### config.mk
export PLATFORM = ihp-sg13g2
export DESIGN_NAME = pipeline_perf_monitor
export DESIGN_NICKNAME = d
export VERILOG_FILES = /design/src/rtl/perf_pkg.sv /design/src/rtl/perf_sat_counter.sv /design/src/rtl/pipeline_perf_monitor.sv
export SDC_FILE = /design/constraint.sdc
export NUM_CORES = 1
export LEC_CHECK = 0
export ABC_AREA = 1
export BUFFER_PORTS_ARGS = -buffer_cell sg13g2_buf_2
export CAP_MARGIN = 5
export CORE_ASPECT_RATIO = 0.6
export CORE_MARGIN = 22
export CORE_UTILIZATION = 32
export CTS_CLUSTER_SIZE = 5
export DETAILED_ROUTE_END_ITERATION = 8
export PLACE_DENSITY = 0.47
export SYNTH_ARGS = -nofsm -noshare
export SYNTH_HDL_FRONTEND = slang
export SYNTH_SLANG_ARGS = --single-unit
### constraint.sdc
create_clock -name clk -period 2.85 [get_ports clk]
set_clock_uncertainty 0.1 [all_clocks]
set_input_delay 0.4275 -clock clk [delete_from_list [all_inputs] [get_ports clk]]
set_output_delay 0.4275 -clock clk [all_outputs]
set_load 0.02 [all_outputs]
### src/rtl/perf_pkg.sv
// Shared types and constants for the pipeline performance monitor.
// Counter index map, RV opcode constants and derived sizing helpers.
package perf_pkg;

  typedef enum logic [1:0] {
    ST_IDLE  = 2'd0,
    ST_RUN   = 2'd1,
    ST_DRAIN = 2'd2,
    ST_DONE  = 2'd3
  } perf_state_e;

  localparam int unsigned CNT_CYCLES  = 0;
  localparam int unsigned CNT_RETIRED = 1;
  localparam int unsigned CNT_STALL   = 2;
  localparam int unsigned CNT_FLUSH   = 3;
  localparam int unsigned CNT_R       = 4;
  localparam int unsigned CNT_IALU    = 5;
  localparam int unsigned CNT_LOAD    = 6;
  localparam int unsigned CNT_STORE   = 7;
  localparam int unsigned CNT_BRANCH  = 8;
  localparam int unsigned CNT_OTHER   = 9;
  localparam int unsigned CNT_EVT0    = 10;

  localparam logic [6:0] OP_R      = 7'b0110011;
  localparam logic [6:0] OP_IALU   = 7'b0010011;
  localparam logic [6:0] OP_LOAD   = 7'b0000011;
  localparam logic [6:0] OP_STORE  = 7'b0100011;
  localparam logic [6:0] OP_BRANCH = 7'b1100011;

  function automatic int unsigned num_cnt(input int unsigned num_evt);
    return 10 + num_evt;
  endfunction

  // One extra index beyond the counters addresses the overflow mask.
  function automatic int unsigned idx_w(input int unsigned num_evt);
    return $clog2(num_cnt(num_evt) + 1);
  endfunction

endpackage

### src/rtl/perf_sat_counter.sv
// Saturating up-counter with synchronous clear; ovf_pulse flags an
// increment attempted while already at all-ones.
module perf_sat_counter #(
  parameter int unsigned CNT_W = 32
) (
  input  logic             clk,
  input  logic             reset,
  input  logic             clr,
  input  logic             inc,
  output logic [CNT_W-1:0] cnt,
  output logic             ovf_pulse
);

  logic at_max;

  assign at_max    = &cnt;
  assign ovf_pulse = inc && at_max && !clr;

  always_ff @(posedge clk or negedge reset) begin
    if (!reset) begin
      cnt <= '0;
    end else if (clr) begin
      cnt <= '0;
    end else if (inc && !at_max) begin
      cnt <= cnt + CNT_W'(1);
    end
  end

endmodule

### src/rtl/pipeline_perf_monitor.sv
// Retire/stall/flush performance monitor with run/drain/done control and
// an indexed readout port. Optional overflow IRQ: PERF_OVERFLOW_IRQ_EN.
module pipeline_perf_monitor
  import perf_pkg::*;
#(
  parameter  int unsigned CNT_W        = 32,
  parameter  int unsigned NUM_EVT      = 4,
  parameter  int unsigned DRAIN_CYCLES = 5,
  localparam int unsigned NUM_CNT      = num_cnt(NUM_EVT),
  localparam int unsigned IDX_W        = idx_w(NUM_EVT)
) (
  input  logic               clk,
  input  logic               reset,
  input  logic               run_en,
  input  logic               clear,
  input  logic               end_program,
  input  logic               retire_valid,
  input  logic [31:0]        retire_instr,
  input  logic               stall,
  input  logic               flush,
  input  logic [NUM_EVT-1:0] evt,
  input  logic               rd_req,
  input  logic [IDX_W-1:0]   rd_idx,
  output logic               rd_valid,
  input  logic               rd_ready,
  output logic [CNT_W-1:0]   rd_data,
  output logic [1:0]         state,
  output logic               done,
  output logic               ovf_irq
);

  localparam int unsigned DR_W = (DRAIN_CYCLES > 1) ? $clog2(DRAIN_CYCLES) : 1;

  perf_state_e       state_q, next_state;
  logic [DR_W-1:0]   drain_q;
  logic              active;
  logic              qual_retire;
  logic [6:0]        opcode;
  logic [NUM_CNT-1:0] inc;
  logic [NUM_CNT-1:0] ovf_pulse;
  logic [CNT_W-1:0]  cnt_q [NUM_CNT];
  logic [CNT_W-1:0]  mask_word;
  logic [CNT_W-1:0]  sel;
  logic              rd_accept;

  // ---------------- run control ----------------
  always_ff @(posedge clk or negedge reset) begin
    if (!reset) begin
      state_q <= ST_IDLE;
    end else begin
      state_q <= next_state;
    end
  end

  always_comb begin
    next_state = state_q;
    case (state_q)
      ST_IDLE:  if (!clear && run_en)  next_state = ST_RUN;
      ST_RUN:   if (end_program)       next_state = ST_DRAIN;
      ST_DRAIN: if (drain_q == '0)     next_state = ST_DONE;
      ST_DONE:  if (clear)             next_state = ST_IDLE;
      default:                         next_state = ST_IDLE;
    endcase
  end

  always_ff @(posedge clk or negedge reset) begin
    if (!reset) begin
      drain_q <= '0;
    end else if (state_q == ST_RUN && end_program) begin
      drain_q <= DR_W'(DRAIN_CYCLES - 1);
    end else if (state_q == ST_DRAIN && drain_q != '0) begin
      drain_q <= drain_q - DR_W'(1);
    end
  end

  assign state = state_q;
  assign done  = (state_q == ST_DONE);

  // ---------------- event qualification ----------------
  assign active      = (state_q == ST_RUN) || (state_q == ST_DRAIN);
  // An all-zero instruction word is a bubble and counts nowhere.
  assign qual_retire = retire_valid && (retire_instr != '0);
  assign opcode      = retire_instr[6:0];

  always_comb begin
    inc              = '0;
    inc[CNT_CYCLES]  = active;
    inc[CNT_RETIRED] = active && qual_retire;
    inc[CNT_STALL]   = active && stall;
    inc[CNT_FLUSH]   = active && flush;
    case (opcode)
      OP_R:      inc[CNT_R]      = active && qual_retire;
      OP_IALU:   inc[CNT_IALU]   = active && qual_retire;
      OP_LOAD:   inc[CNT_LOAD]   = active && qual_retire;
      OP_STORE:  inc[CNT_STORE]  = active && qual_retire;
      OP_BRANCH: inc[CNT_BRANCH] = active && qual_retire;
      default:   inc[CNT_OTHER]  = active && qual_retire;
    endcase
    for (int unsigned k = 0; k < NUM_EVT; k++) begin
      inc[CNT_EVT0 + k] = active && evt[k];
    end
  end

  for (genvar g = 0; g < NUM_CNT; g++) begin : g_cnt
    perf_sat_counter #(.CNT_W(CNT_W)) u_cnt (
      .clk       (clk),
      .reset     (reset),
      .clr       (clear),
      .inc       (inc[g]),
      .cnt       (cnt_q[g]),
      .ovf_pulse (ovf_pulse[g])
    );
  end

  // ---------------- overflow flags ----------------
`ifdef PERF_OVERFLOW_IRQ_EN
  localparam int unsigned MW = (NUM_CNT < CNT_W) ? NUM_CNT : CNT_W;

  logic [NUM_CNT-1:0] ovf_flags;

  always_ff @(posedge clk or negedge reset) begin
    if (!reset) begin
      ovf_flags <= '0;
    end else if (clear) begin
      ovf_flags <= '0;
    end else begin
      ovf_flags <= ovf_flags | ovf_pulse;
    end
  end

  assign mask_word = CNT_W'(ovf_flags[MW-1:0]);
  assign ovf_irq   = |ovf_flags;
`else
  logic unused_ovf;

  assign unused_ovf = |ovf_pulse;
  assign mask_word  = '0;
  assign ovf_irq    = 1'b0;
`endif

  // ---------------- readout ----------------
  always_comb begin
    sel = '0;
    if (rd_idx == IDX_W'(NUM_CNT)) sel = mask_word;
    for (int unsigned i = 0; i < NUM_CNT; i++) begin
      if (rd_idx == IDX_W'(i)) sel = cnt_q[i];
    end
  end

  assign rd_accept = rd_req && (!rd_valid || rd_ready);

  always_ff @(posedge clk or negedge reset) begin
    if (!reset) begin
      rd_valid <= 1'b0;
      rd_data  <= '0;
    end else if (rd_accept) begin
      rd_valid <= 1'b1;
      rd_data  <= sel;
    end else if (rd_ready) begin
      rd_valid <= 1'b0;
    end
  end

endmodule

== Word level (Yosys, flattened, before mapping) ==
Index checks and enable logic that the tools add are counted.
Storage, ports and cells
  register bits: 486
  logic and storage cells: 196
Operators by class
  multiplexer cells: 57
  reduce and logical (&&, ||, !) cells: 81
  equal/unequal tests: 25
  add/subtract/negate cells: 15
Operator list (number)
  32-bit two-way mux: 42
  32-bit by 1-bit adder with 32-bit output, second input constant: 14
  32-bit AND reduction: 14
  2-bit nonzero test: 16
  32-bit nonzero test: 1
  1-bit logical AND: 26
  4-bit equality test, second input constant: 6
  4-bit by 3-bit equality test with 1-bit output, second input constant: 4
  1-bit zero test: 16
  7-bit by 6-bit equality test with 1-bit output, second input constant: 2
  4-bit by 2-bit equality test with 1-bit output, second input constant: 2
  1-bit two-way mux: 8
  2-bit two-way mux: 4
  2-bit != test, second input constant: 4
  2-bit one-hot mux with 4 select lines: 1
  7-bit by 2-bit equality test with 1-bit output, second input constant: 1
  7-bit by 5-bit equality test with 1-bit output, second input constant: 1
  7-bit equality test, second input constant: 1
  3-bit two-way mux: 2
  5-bit OR reduction: 1
  2-bit equality test, second input constant: 2
  4-bit by 1-bit equality test with 1-bit output, second input constant: 1
  4-bit zero test: 1
  4-bit AND reduction: 1
  6 further kinds: 7

== Logic depth before layout (Yosys ltp) ==
Gate-level depths: netlist of the first run.
  word-level depth: 15
  depth in mapped cells: 21
  depth with buffers taken out: 20

== Modules after synthesis ==
A second synthesis of the first run with hierarchy kept.
Unflattened totals
  cells, all modules: 4897
  area, all modules: 60562.9 um2
Modules (own cells, without submodules)
  perf_sat_counter: instances 14, area an instance 3539.9 um2, cells an instance 267
  pipeline_perf_monitor: instances 1, area an instance 11004.3 um2, cells an instance 1159

== Least setup slack after synthesis of the first run ==
Ideal clock, no wire load.
  path kind: flip-flop to flip-flop
  from: reg g_cnt[12].u_cnt.cnt[0]
  to: reg g_cnt[12].u_cnt.cnt[19]
  path slack: 0.709 ns
  stages on the path, launching flop included: 20
  arrival time: 1.920 ns
  required time: 2.629 ns
  library setup time: 0.121 ns
  path through: dfrbpq_1 > buf_8 > nand3_1 > buf_4 > nor3_2 > nand2_2 > nor3_2 > nand4_1 > nor3_2 > nand4_1 > nor3_2 > nand4_1 > buf_4 > nand2_2 > buf_8 > nand2_2 > buf_4 > buf_8 > nand3b_1 > nand2_1
Between the ends
  cells in the longest elaborated chain, start to end: 4
  elaborated cells between the ends (all ways): 7
  those cells by class: add/sub (1); mux (2); reduce/logical (4)
RTL lines
  start, declared: line perf_sat_counter.sv:10  | output logic [CNT_W-1:0] cnt,
  start signal, assigned: line perf_sat_counter.sv:25  | cnt <= cnt + CNT_W'(1);
  branches (longest 4 deep; another with 32-bit by 1-bit adder with 32-bit output)
Parallel ways; which one is timed is not known. The select of a mux whose other input is x is not followed.
A chain may end at the register's enable or synchronous reset.

== Worst setup path in the final report of the first run ==
  from: reg g_cnt[12].u_cnt.cnt[2]
  to: reg g_cnt[12].u_cnt.cnt[30]
Same word-level chain as after synthesis.

==> metrics.md, run 1 <==
| Metric | Value |
|---|---|
| Status | finished, violations left |
| Failing checks | fanout limit |
| Area Growth Syn to Fin | 18.7% |
| Total power | 20.8 mW |
| Vias in the first global route | about 30k |
| Avg Inst Size Synth | 13.3 sq um |
| Max-capacitance violation count | 0 |
| WL final | around 170000 um |
| Worst setup EP type | register |
| CTS Root Cell | buf_16 |
| Maximum vdd drop | roughly 11 mV |
| Fin. Hold Viols | 0 |
| Via density | between 6 and 7 |
| H-Tree Depth | 4 |
| Clock slew at reported path FFs | 0.02 ns |
| DRT iter0 DRCs | about 1.4k |
| Worst Path Arrival | 2.90 ns |
| Final-layout fill cell count | 10.6k |
| Post-route DRC violation count | 0 |
| Max-fanout violation count | 1 |
| Placed cell area | around 57000 sq um |
| Die Ht | roughly 360 um |
| Area share of the largest cell type after synthesis | approximately 45% |
| Clk buf depth | 3 |
| Clk sinks | slightly below 500 |
| Setup Crit Path Kind | reg -> reg |
| Hold Crit Class | in -> reg |
| Maximum clock frequency | between 300 and 400 MHz |
| Mapped Nets | between 4k and 5k |
| Worst slew pin tran | 0.610 ns |
| Comb pwr share | a little under a tenth |
| Cells after DPL | around 4.3k |
| IO buf count | 85 |
| Worst R2R Start | g_cnt[12].u_cnt.cnt[2]$_DFFE_PN0P_ |
| Final HPWL DP | between 100000 and 150000 um |
| Post-DRT Antenna Nets | 0 |
| Drt pass-1 iters | 5 |
| Final setup viols | 0 |
| Share of cells above drive strength 1 | around 11% |
| P_int | between 15 and 20 mW |
| Cts hold-fix bufs | 0 |
| WHS | between 0.1 and 0.15 ns |
| Commonest non-fill, non-tap cell in the layout | nand2_1 |
| Yosys warning count | 1 |
| Minimum clock period | roughly 2.8 ns |
| Synth top area cells | dfrbpq_1, nand2_1, nor2_1 |
| Post-Layout Inst Area | ~63000 sq um |
| Switching share of power | about 20% |
| Distinct cells, synth | 33 |
| Fin cells | 4489 |
| Synth Instances | 3974 |
| Largest net degree at the start of global routing | 17 |
| Placer Congestion | 0.519 |
| Ys flop type | dfrbpq_1 |
| Max-slew violations | 0 |
| CTS tree | built |
| GRT Util Overall | 10.6% |
| Leakage power | around 6600 nW |
| Final #Nets | between 4k and 5k |
| Die area | a little over 200000 sq um |
| Worst setup path startpoint | g_cnt[12].u_cnt.cnt[2]$_DFFE_PN0P_ |
| Maximum fanout along the worst path | 5 |
| Wire per inst | about 38 um |
| Grt ovf | 0 |
| Leading cell types in the layout, fill and taps excluded | nand2_1, nor2_1, dfrbpq_1 |
| Startpoint types | register |
| Psw | just over 4 mW |
| Number of antenna violations at the first check in global routing | 0 |
| Synth Register Bits | about 500 |
| Fin crit share | between 90% and 100% |
| DR vias | 28.5k |
| Hold path start | rd_ready |
| Power per cell area | 332 nW/um^2 |
| Power share of the sequential group | 45.5% |
| Core ar. | 164000 sq um |
| Crit path required time | approximately 3 ns |
| Area leader, netlist | dfrbpq_1 |
| Antenna Cells | 0 |
| Worst-skew pair later-pin latency | ~0.37 ns |
| Netlist Area Pre-Place | 52800 sq um |
| Clock power frac | approximately 45% |
| Global-route wire length before repair | around 240000 um |
| Post-synthesis sequential area ratio | a little under half |
| Setup TNS | 0 ns |
| Cell row count | between 80 and 90 |
| Cts bufs inserted | around 120 |
| Slew headroom | between 70 and 80% |
| Initial Utilization | roughly 32% |
| Die width | about 570 um |
| Tapcells | 0 |
| I/O pins | 87 |
timing repair:
action,4_1_cts,5_1_grt
setup endpoints to repair,0,203
resized for setup,0,18
setup buffers,0,18
cell families after synthesis:
| kind of cell | Yosys count | synth area share, % |
|---|---|---|
| other | 1 | 0.0137 |
| multiplexers | 2 | 0.0687 |
| XOR/XNOR | 17 | 0.467 |
| flip-flops | 486 | 45.1 |
| buffers and inverters | 792 | 10.3 |
| AND/OR/NAND/NOR | 2033 | 32.5 |
| AO/OA/AOI/OAI | 643 | 11.6 |
metal layers:
layer	part of all wire (%)	vias to the layer above	wire length, um	GRT usage [%]
Metal1	-	14337	-	-
Metal2	39	13643	66000	18.9
Metal3	59	520	99600	22.9
Metal4	2.1	25	3630	0.0922
Metal5	0.30	-	508	0.0861
critical path, cell delays in order (launching register included):
cell and delay, ns:
dfrbpq_1 0.20, nand3_1 0.18, nor3_2 0.16, buf_8 0.13
nand2_2 0.06, nor3_2 0.11, nand4_1 0.15, buf_4 0.13
nor3_2 0.07, buf_2 0.14, nand4_1 0.16, buf_4 0.13
nor3_2 0.08, nand4_1 0.21, buf_4 0.14, nand2_2 0.09
nand2_2 0.12, buf_4 0.14, nand2_1 0.04, a21oi_1 0.08
per-stage QoR:
step	setup slack [ns]	utilization, %
floorplan	0.709	-
global placement	0.0216	34.4
detailed placement	0.0318	34.4
CTS	0.0208	38.0
global route	-0.00912	38.1
finish	0.0851	38.1
sequential cells by signal (all words and copies together) (netlist names):
name / count
g_cnt.u_cnt.cnt: 448
rd_data: 32
drain_q: 3
state: 2
rd_valid: 1
worst paths after layout:
path	slack (ns)	cells after the start	end
max in group asynchronous	1.48	5	g_cnt[10].u_cnt.cnt[13]$_DFFE_PN0P_
setup reg to reg	0.09	19	g_cnt[12].u_cnt.cnt[30]$_DFFE_PN0P_
hold / removal	0.12	2	rd_valid$_DFFE_PN0P_
hold reg to reg	0.18	2	rd_data[22]$_DFFE_PN0P_
min in group asynchronous	0.48	2	g_cnt[10].u_cnt.cnt[22]$_DFFE_PN0P_
setup / recovery	0.09	19	g_cnt[12].u_cnt.cnt[30]$_DFFE_PN0P_
cell usage after synthesis (82+ instances only):
library cell,number
dfrbpq_1,486
nand4_1,144
nor3_1,141
nor2_1,537
nor2b_1,82
nand3_1,217
buf_1,221
o21ai_1,258
a21oi_1,235
inv_1,473
nand2_1,694
a22oi_1,143
cell type report:
class | count | area [sq um] | share of cell area [%]
Clock inverter | 1 | 5.44 | 0.00868
Multi-Input combinational cell | 2695 | 23600 | 37.7
Inverter | 479 | 2620 | 4.18
Sequential cell | 486 | 23800 | 38.0
Tie cell | 1 | 7.26 | 0.0116
Timing Repair Buffer | 697 | 6740 | 10.8
Clock buffer | 130 | 5880 | 9.37
power by group through the flow:
| stage | logic, mW | registers (mW) | clock network [mW] |
|---|---|---|---|
| after floorplan | 0.987 | 9.54 | 0 |
| after global placement | 1.95 | 9.54 | 0 |
| after detailed placement | 1.95 | 9.54 | 0 |
| after CTS | 1.95 | 9.47 | 9.38 |
| after global routing | 2.13 | 9.48 | 9.68 |
| final | 1.98 | 9.47 | 9.38 |
No activity file was read; power rests on OpenSTA's default activity.
==> inputs of run 2 (changes only) <==
==> constraint.sdc (replaced) <==
create_clock -name clk -period 2.9 [get_ports clk]
set_clock_uncertainty 0.1 [all_clocks]
set_input_delay 0.435 -clock clk [delete_from_list [all_inputs] [get_ports clk]]
set_output_delay 0.435 -clock clk [all_outputs]
set_load 0.02 [all_outputs]
==> metrics.md, run 2 (same netlist as run 1, synthesis figures left out) <==
| Metric | Value |
|---|---|
| Setup Crit Path Kind | reg -> reg |
| H-Tree Depth | 4 (unchanged) |
| Clk sinks | 486 (unchanged) |
| Final HPWL DP | 140000 um (-0.15%) |
| DRT iter0 DRCs | 1555 (+11%) |
| Clock slew at reported path FFs | 0.02 ns (about the same) |
| Grt ovf | 0 (unchanged) |
| Maximum clock frequency | 362 MHz (about the same) |
| Post-route DRC violation count | 0 (unchanged) |
| Cts hold-fix bufs | 0 (unchanged) |
| Routed Metal2 length | 65400 um (-0.81%) |
| Clk buf depth | 3 (unchanged) |
| Status | finished, violations left |
| Largest net degree at the start of global routing | 17 (unchanged) |
| Switching share of power | 19.9% (-0.069 points) |
| Comb pwr share | 9.1% (-0.4 points) |
| I/O pins | 87 (unchanged) |
| Fin crit share | 95.3% (-1.7 points) |
| Post-DRT Antenna Nets | 0 (unchanged) |
| Hold Crit Class | in -> reg |
| Global-route wire length before repair | 236000 um (-0.84%) |
| Max-slew violations | 0 (unchanged) |
| Power per cell area | 327 nW/um^2 (-1.4%) |
| Wire per inst | 37.8 um (about the same) |
| Share of cells above drive strength 1 | 10.9% (-0.45 points) |
| Tapcells | 0 (unchanged) |
| Drt pass-1 iters | 6 (+1) |
| Area Growth Syn to Fin | 17.8% |
| Via density | 6.33 (-0.32%) |
| Maximum fanout along the worst path | 5 (unchanged) |
| Psw | 4.04 mW (-2.5%) |
| Biggest register | g_cnt.u_cnt.cnt |
| Number of antenna violations at the first check in global routing | 0 (unchanged) |
| Final setup viols | 0 (unchanged) |
| Cts bufs inserted | 115 (unchanged) |
| Placer Congestion | 0.509 (-2.0%) |
| Cell row count | 83 (unchanged) |
| Fin. Hold Viols | 0 (unchanged) |
| CTS Root Cell | buf_16 |
| Metal3 WL | 99400 um (-0.20%) |
| Initial Utilization | 32.1% (unchanged) |
| Worst setup EP type | register |
| Die area | 204000 sq um (unchanged) |
| Final #Nets | 4501 (-0.53%) |
| Maximum vdd drop | 24.3 mV (+110%) |
| Minimum clock period | 2.76 ns (-0.00205 ns) |
| R2R depth | 20 (+1) |
| Failing checks | fanout limit |
| Core ar. | 164000 sq um (unchanged) |
| Worst-skew pair later-pin latency | 0.37 ns (about the same) |
| WHS | 0.137 ns (+0.0148 ns) |
| Power share of the sequential group | 45.7% (+0.2 points) |
| CTS tree | built |
| Clock power frac | 45.2% (+0.2 points) |
| GRT Util Overall | 10.5% (-0.085 points) |
| Leading cell types in the layout, fill and taps excluded | nand2_1, nor2_1, dfrbpq_1 |
| Worst stage delay on the critical path | 0.20 ns (about the same) |
| P_int | 16.3 mW (-2.1%) |
| Max-capacitance violation count | 0 (unchanged) |
| Largest regs | g_cnt.u_cnt.cnt (448), rd_data (32), drain_q (3) |
| Commonest non-fill, non-tap cell in the layout | nand2_1 |
| Worst Path Arrival | 2.89 ns (about the same) |
| CP Cell Sequence | nand3_1 -> buf_1 -> nor3_2 -> buf_8 -> nand2_2 -> nor3_2 -> nand4_1 -> buf_4 -> nor3_2 -> buf_8 -> nand4_1 -> buf_4 -> nor3_2 -> nand4_1 -> buf_4 -> nand2_2 -> nand2_2 -> buf_4 -> nand2_1 -> a21oi_1 |
| Hold Path Depth | 2 (unchanged) |
| Metal4 Wirelength | 3400 um (-6.4%) |
| Slowest cell on crit path | dfrbpq_1 |
| Vias in the first global route | 29.7k (-1.0%) |
| IO buf count | 85 (unchanged) |
| Die width | 568 um (unchanged) |
| Startpoint types | register |
| DR vias | 28.3k (-0.85%) |
| Antenna Cells | 0 (unchanged) |
| Crit path required time | 3.03 ns (+0.04 ns) |
| Leakage power | 6670 nW (+0.36%) |
| Max reg flops | 448 (unchanged) |
| Die Ht | 359 um (unchanged) |
| Slew headroom | 59.0% (-17 points) |
| Final Util | 37.8% (-0.31 points) |
| WL final | 169000 um (-0.44%) |
| Max-fanout violation count | 1 (unchanged) |
| Worst slew pin tran | 1.03 ns (+0.418 ns) |
run 2: cell count changes in the layout (fill, tap and decap cells not counted):
cell and delta:
buf_2 -9, buf_1 -8, buf_8 -8, buf_4 +6, buf_16 -5, nor3_1 +3, nor3_2 -3, nor2_1 +2
nor2_2 -2, dfrbpq_1 +1, dfrbpq_2 -1, nor2b_1 +1, nor2b_2 -1
run 2: final timing paths:
path	startpoint	endpoint	slack, ns
worst max-delay path	g_cnt[12].u_cnt.cnt[2]$_DFFE_PN0P_	g_cnt[12].u_cnt.cnt[27]$_DFFE_PN0P_	0.14
worst max register to register	g_cnt[12].u_cnt.cnt[2]$_DFFE_PN0P_	g_cnt[12].u_cnt.cnt[27]$_DFFE_PN0P_	0.14
min in group asynchronous	reset	g_cnt[7].u_cnt.cnt[9]$_DFFE_PN0P_	0.34
max in group asynchronous	reset	rd_data[21]$_DFFE_PN0P_	1.58
worst min register to register	rd_data[19]$_DFFE_PN0P_	rd_data[19]$_DFFE_PN0P_	0.19
worst min-delay path	rd_ready	rd_valid$_DFFE_PN0P_	0.14
run 2: stage by stage:
| stage | total power [mW] | worst slack (ns) | cell area (sq um) | instances | TNS, ns |
|---|---|---|---|---|---|
| floorplan | 10.3 | 0.759 | 52800 | 3974 | 0 |
| global placement | 11.2 | 0.0618 | 56100 | 4318 | 0 |
| detailed placement | 11.2 | 0.0722 | 56100 | 4318 | 0 |
| CTS | 20.3 | 0.0413 | 62000 | 4449 | 0 |
| global route | 20.8 | -0.0342 | 62200 | 4465 | -0.0407 |
| finish | 20.4 | 0.137 | 62200 | 4465 | 0 |
run 2: layer usage:
metal	vias up	share of wire (%)	GRT usage (%)
Metal1	14297	-	-
Metal5	-	0.42	0.137
Metal3	479	59	22.8
Metal4	20	2.0	0.0266
Metal2	13486	39	18.7
run 2: cell type report:
type	count	area (sq um)
fill	10687	102000
multi-input combinational	2695	23600
sequential	486	23800
timing repair buffer	673	6280
inverter	479	2620
tie	1	7.26
clock inverter	1	5.44
clock buffer	130	5880
run 2: what timing repair did:
item,4_1_cts,5_1_grt
setup endpoints to repair,0,140
resized for setup,0,13
setup buffers,0,16
hold endpoints to repair,0,0
run 2: worst max-delay path: cells and delay by family (launching register included):
family	cells	cell delay [ns]
buf+inv	7	0.90
simple gates	12	1.37
compound gates	1	0.06
flops	1	0.20
run 2: power by group through the flow:
| stage | registers (mW) | logic [mW] | clock network (mW) |
|---|---|---|---|
| after CTS | 9.31 | 1.83 | 9.21 |
| after global placement | 9.38 | 1.82 | 0 |
| after floorplan | 9.38 | 0.970 | 0 |
| after detailed placement | 9.38 | 1.82 | 0 |
| final | 9.32 | 1.85 | 9.20 |
| after global routing | 9.32 | 1.99 | 9.51 |
==> inputs of run 3 (changes only) <==
--- a/config.mk
+++ b/config.mk
@@ -14,6 +14,7 @@
 export CTS_CLUSTER_SIZE = 5
 export DETAILED_ROUTE_END_ITERATION = 8
 export PLACE_DENSITY = 0.47
+export RECOVER_POWER = 100
 export SYNTH_ARGS = -nofsm -noshare
 export SYNTH_HDL_FRONTEND = slang
 export SYNTH_SLANG_ARGS = --single-unit
==> metrics.md, run 3 (same netlist as run 1, synthesis figures left out) <==
| Metric | Value |
|---|---|
| Status | finished, violations left |
| Failing checks | fanout limit |
| Biggest register | g_cnt.u_cnt.cnt |
| Max-fanout violation count | 1 (unchanged) |
| Global-route wire length before repair | 236000 um (unchanged) |
| I/O pins | 87 (unchanged) |
| Clock slew at reported path FFs | 0.02 ns (about the same) |
| Worst slew pin tran | 1.05 ns (+0.0172 ns) |
| Share of cells above drive strength 1 | 9.56% (-1.3 points) |
| Area Growth Syn to Fin | 17.4% |
| Crit path required time | 3.01 ns (-0.02 ns) |
| Setup Crit Path Kind | reg -> reg |
| Core ar. | 164000 sq um (unchanged) |
| Cts hold-fix bufs | 0 (unchanged) |
| Grt ovf | 0 (unchanged) |
| Fin crit share | 95.6% (+0.37 points) |
| Max reg flops | 448 (unchanged) |
| Slew headroom | 58.3% (-0.69 points) |
| Post-DRT Antenna Nets | 0 (unchanged) |
| Clk sinks | 486 (unchanged) |
| Post-route DRC violation count | 0 (unchanged) |
| Number of antenna violations at the first check in global routing | 0 (unchanged) |
| Pre-CTS WS | 0.0722 ns (unchanged) |
| IO buf count | 85 (unchanged) |
| Hold Path Depth | 2 (unchanged) |
| Final Util | 37.7% (-0.11 points) |
| Max-slew violations | 0 (unchanged) |
| Minimum clock period | 2.77 ns (+0.0108 ns) |
| Cell row count | 83 (unchanged) |
| Clk buf depth | 3 (unchanged) |
| Total power | 20.4 mW (about the same) |
| Initial Utilization | 32.1% (unchanged) |
| Via density | 6.34 (+0.13%) |
| Wire per inst | 37.8 um (about the same) |
| WHS | 0.140 ns (+0.00336 ns) |
| Power per cell area | 328 nW/um^2 (+0.22%) |
| Worst setup EP type | register |
| Die area | 204000 sq um (unchanged) |
| Fin cells | 4465 (unchanged) |
| Vias in the first global route | 29.7k (unchanged) |
| Cts bufs inserted | 115 (unchanged) |
| Maximum clock frequency | 361 MHz (-0.39%) |
| GRT Util Overall | 10.5% (unchanged) |
| Final WS setup | 0.126 ns (-0.0108 ns) |
| H-Tree Depth | 4 (unchanged) |
| R2R depth | 18 (-10%) |
| Maximum fanout along the worst path | 8 (+3) |
| CTS Root Cell | buf_16 |
| DR vias | 28.3k (+0.13%) |
| Post-Layout Inst Area | 62000 sq um (-0.29%) |
| Hold Crit Class | in -> reg |
| Largest net degree at the start of global routing | 17 (unchanged) |
| DRT iter0 DRCs | 1604 (+3.2%) |
| Worst-skew pair later-pin latency | 0.37 ns (about the same) |
| Tapcells | 0 (unchanged) |
| Max-capacitance violation count | 0 (unchanged) |
| Antenna Cells | 0 (unchanged) |
| Placer Congestion | 0.509 (unchanged) |
| Final HPWL DP | 140000 um (unchanged) |
| Maximum vdd drop | 24.5 mV (+0.64%) |
| Commonest non-fill, non-tap cell in the layout | nand2_1 |
| Fin. Hold Viols | 0 (unchanged) |
| Die Ht | 359 um (unchanged) |
| Largest regs | g_cnt.u_cnt.cnt (448), rd_data (32), drain_q (3) |
| WL final | 169000 um (about the same) |
| Placed cell area | 56100 sq um (unchanged) |
| Leading cell types in the layout, fill and taps excluded | nand2_1, nor2_1, buf_1 |
| Setup TNS | 0 ns (unchanged) |
| Leakage power | 6670 nW (about the same) |
| Startpoint types | register |
| Drt pass-1 iters | 5 (-1) |
| Final #Nets | 4501 (unchanged) |
| CTS tree | built |
| Worst Path Arrival | 2.89 ns (about the same) |
| Die width | 568 um (unchanged) |
| Cells after DPL | 4318 (unchanged) |
| Final setup viols | 0 (unchanged) |
-- run 3: cell types whose count changed in the layout (fill, tap and decap cells not counted) --
cell,before,now
nor3_1,139,140
buf_1,431,490
nor3_2,49,48
buf_2,150,98
buf_8,44,41
buf_4,47,43
-- run 3: path summary, 6_finish.rpt --
| check | start | endpoint | slack, ns |
|---|---|---|---|
| setup / recovery | g_cnt[1].u_cnt.cnt[1]$_DFFE_PN0P_ | g_cnt[1].u_cnt.cnt[11]$_DFFE_PN0P_ | 0.13 |
| hold / removal | rd_ready | rd_valid$_DFFE_PN0P_ | 0.14 |
| setup reg to reg | g_cnt[1].u_cnt.cnt[1]$_DFFE_PN0P_ | g_cnt[1].u_cnt.cnt[11]$_DFFE_PN0P_ | 0.13 |
| hold reg to reg | rd_data[0]$_DFFE_PN0P_ | rd_data[0]$_DFFE_PN0P_ | 0.18 |
| max in group asynchronous | reset | rd_data[21]$_DFFE_PN0P_ | 1.04 |
| min in group asynchronous | reset | g_cnt[3].u_cnt.cnt[25]$_DFFE_PN0P_ | 0.46 |
-- run 3: metal layers --
layer	GRT usage, %	vias up	routed length (um)
Metal5	0.137	-	766
Metal4	0.0266	22	4040
Metal3	22.8	507	99200
Metal2	18.7	13505	64800
Metal1	-	14286	-
-- run 3: report_power, final --
group | total, mW | internal (mW) | switching, mW
sequential | 9.31 | 9.25 | 0.0664
combinational | 1.83 | 0.598 | 1.23
clock | 9.21 | 6.46 | 2.75
total | 20.4 | 16.3 | 4.04
-- run 3: worst max-delay path: stages (launching register included) --
cell,delay (ns)
dfrbpq_1,0.21
nand2_2,0.10
nor2b_2,0.10
nand4_1,0.15
buf_4,0.14
nor3_1,0.09
nand4_1,0.24
nor3_2,0.14
buf_2,0.15
nand4_1,0.19
buf_2,0.14
nor3_1,0.14
nand4_1,0.14
buf_2,0.11
nand2_2,0.04
buf_8,0.11
buf_4,0.13
nor2_1,0.07
nor3_1,0.12
-- run 3: final cells by class --
class,count,area (sq um)
tie,1,7.26
sequential,486,23800
multi-input combinational,2695,23600
clock buffer,130,5880
fill,10713,102000
inverter,479,2620
clock inverter,1,5.44
timing repair buffer,673,6100
-- run 3: what timing repair did --
item / CTS / global route
setup buffers: 0 / 16
setup endpoints to repair: 0 / 140
hold endpoints to repair: 0 / 0
resized for setup: 0 / 13
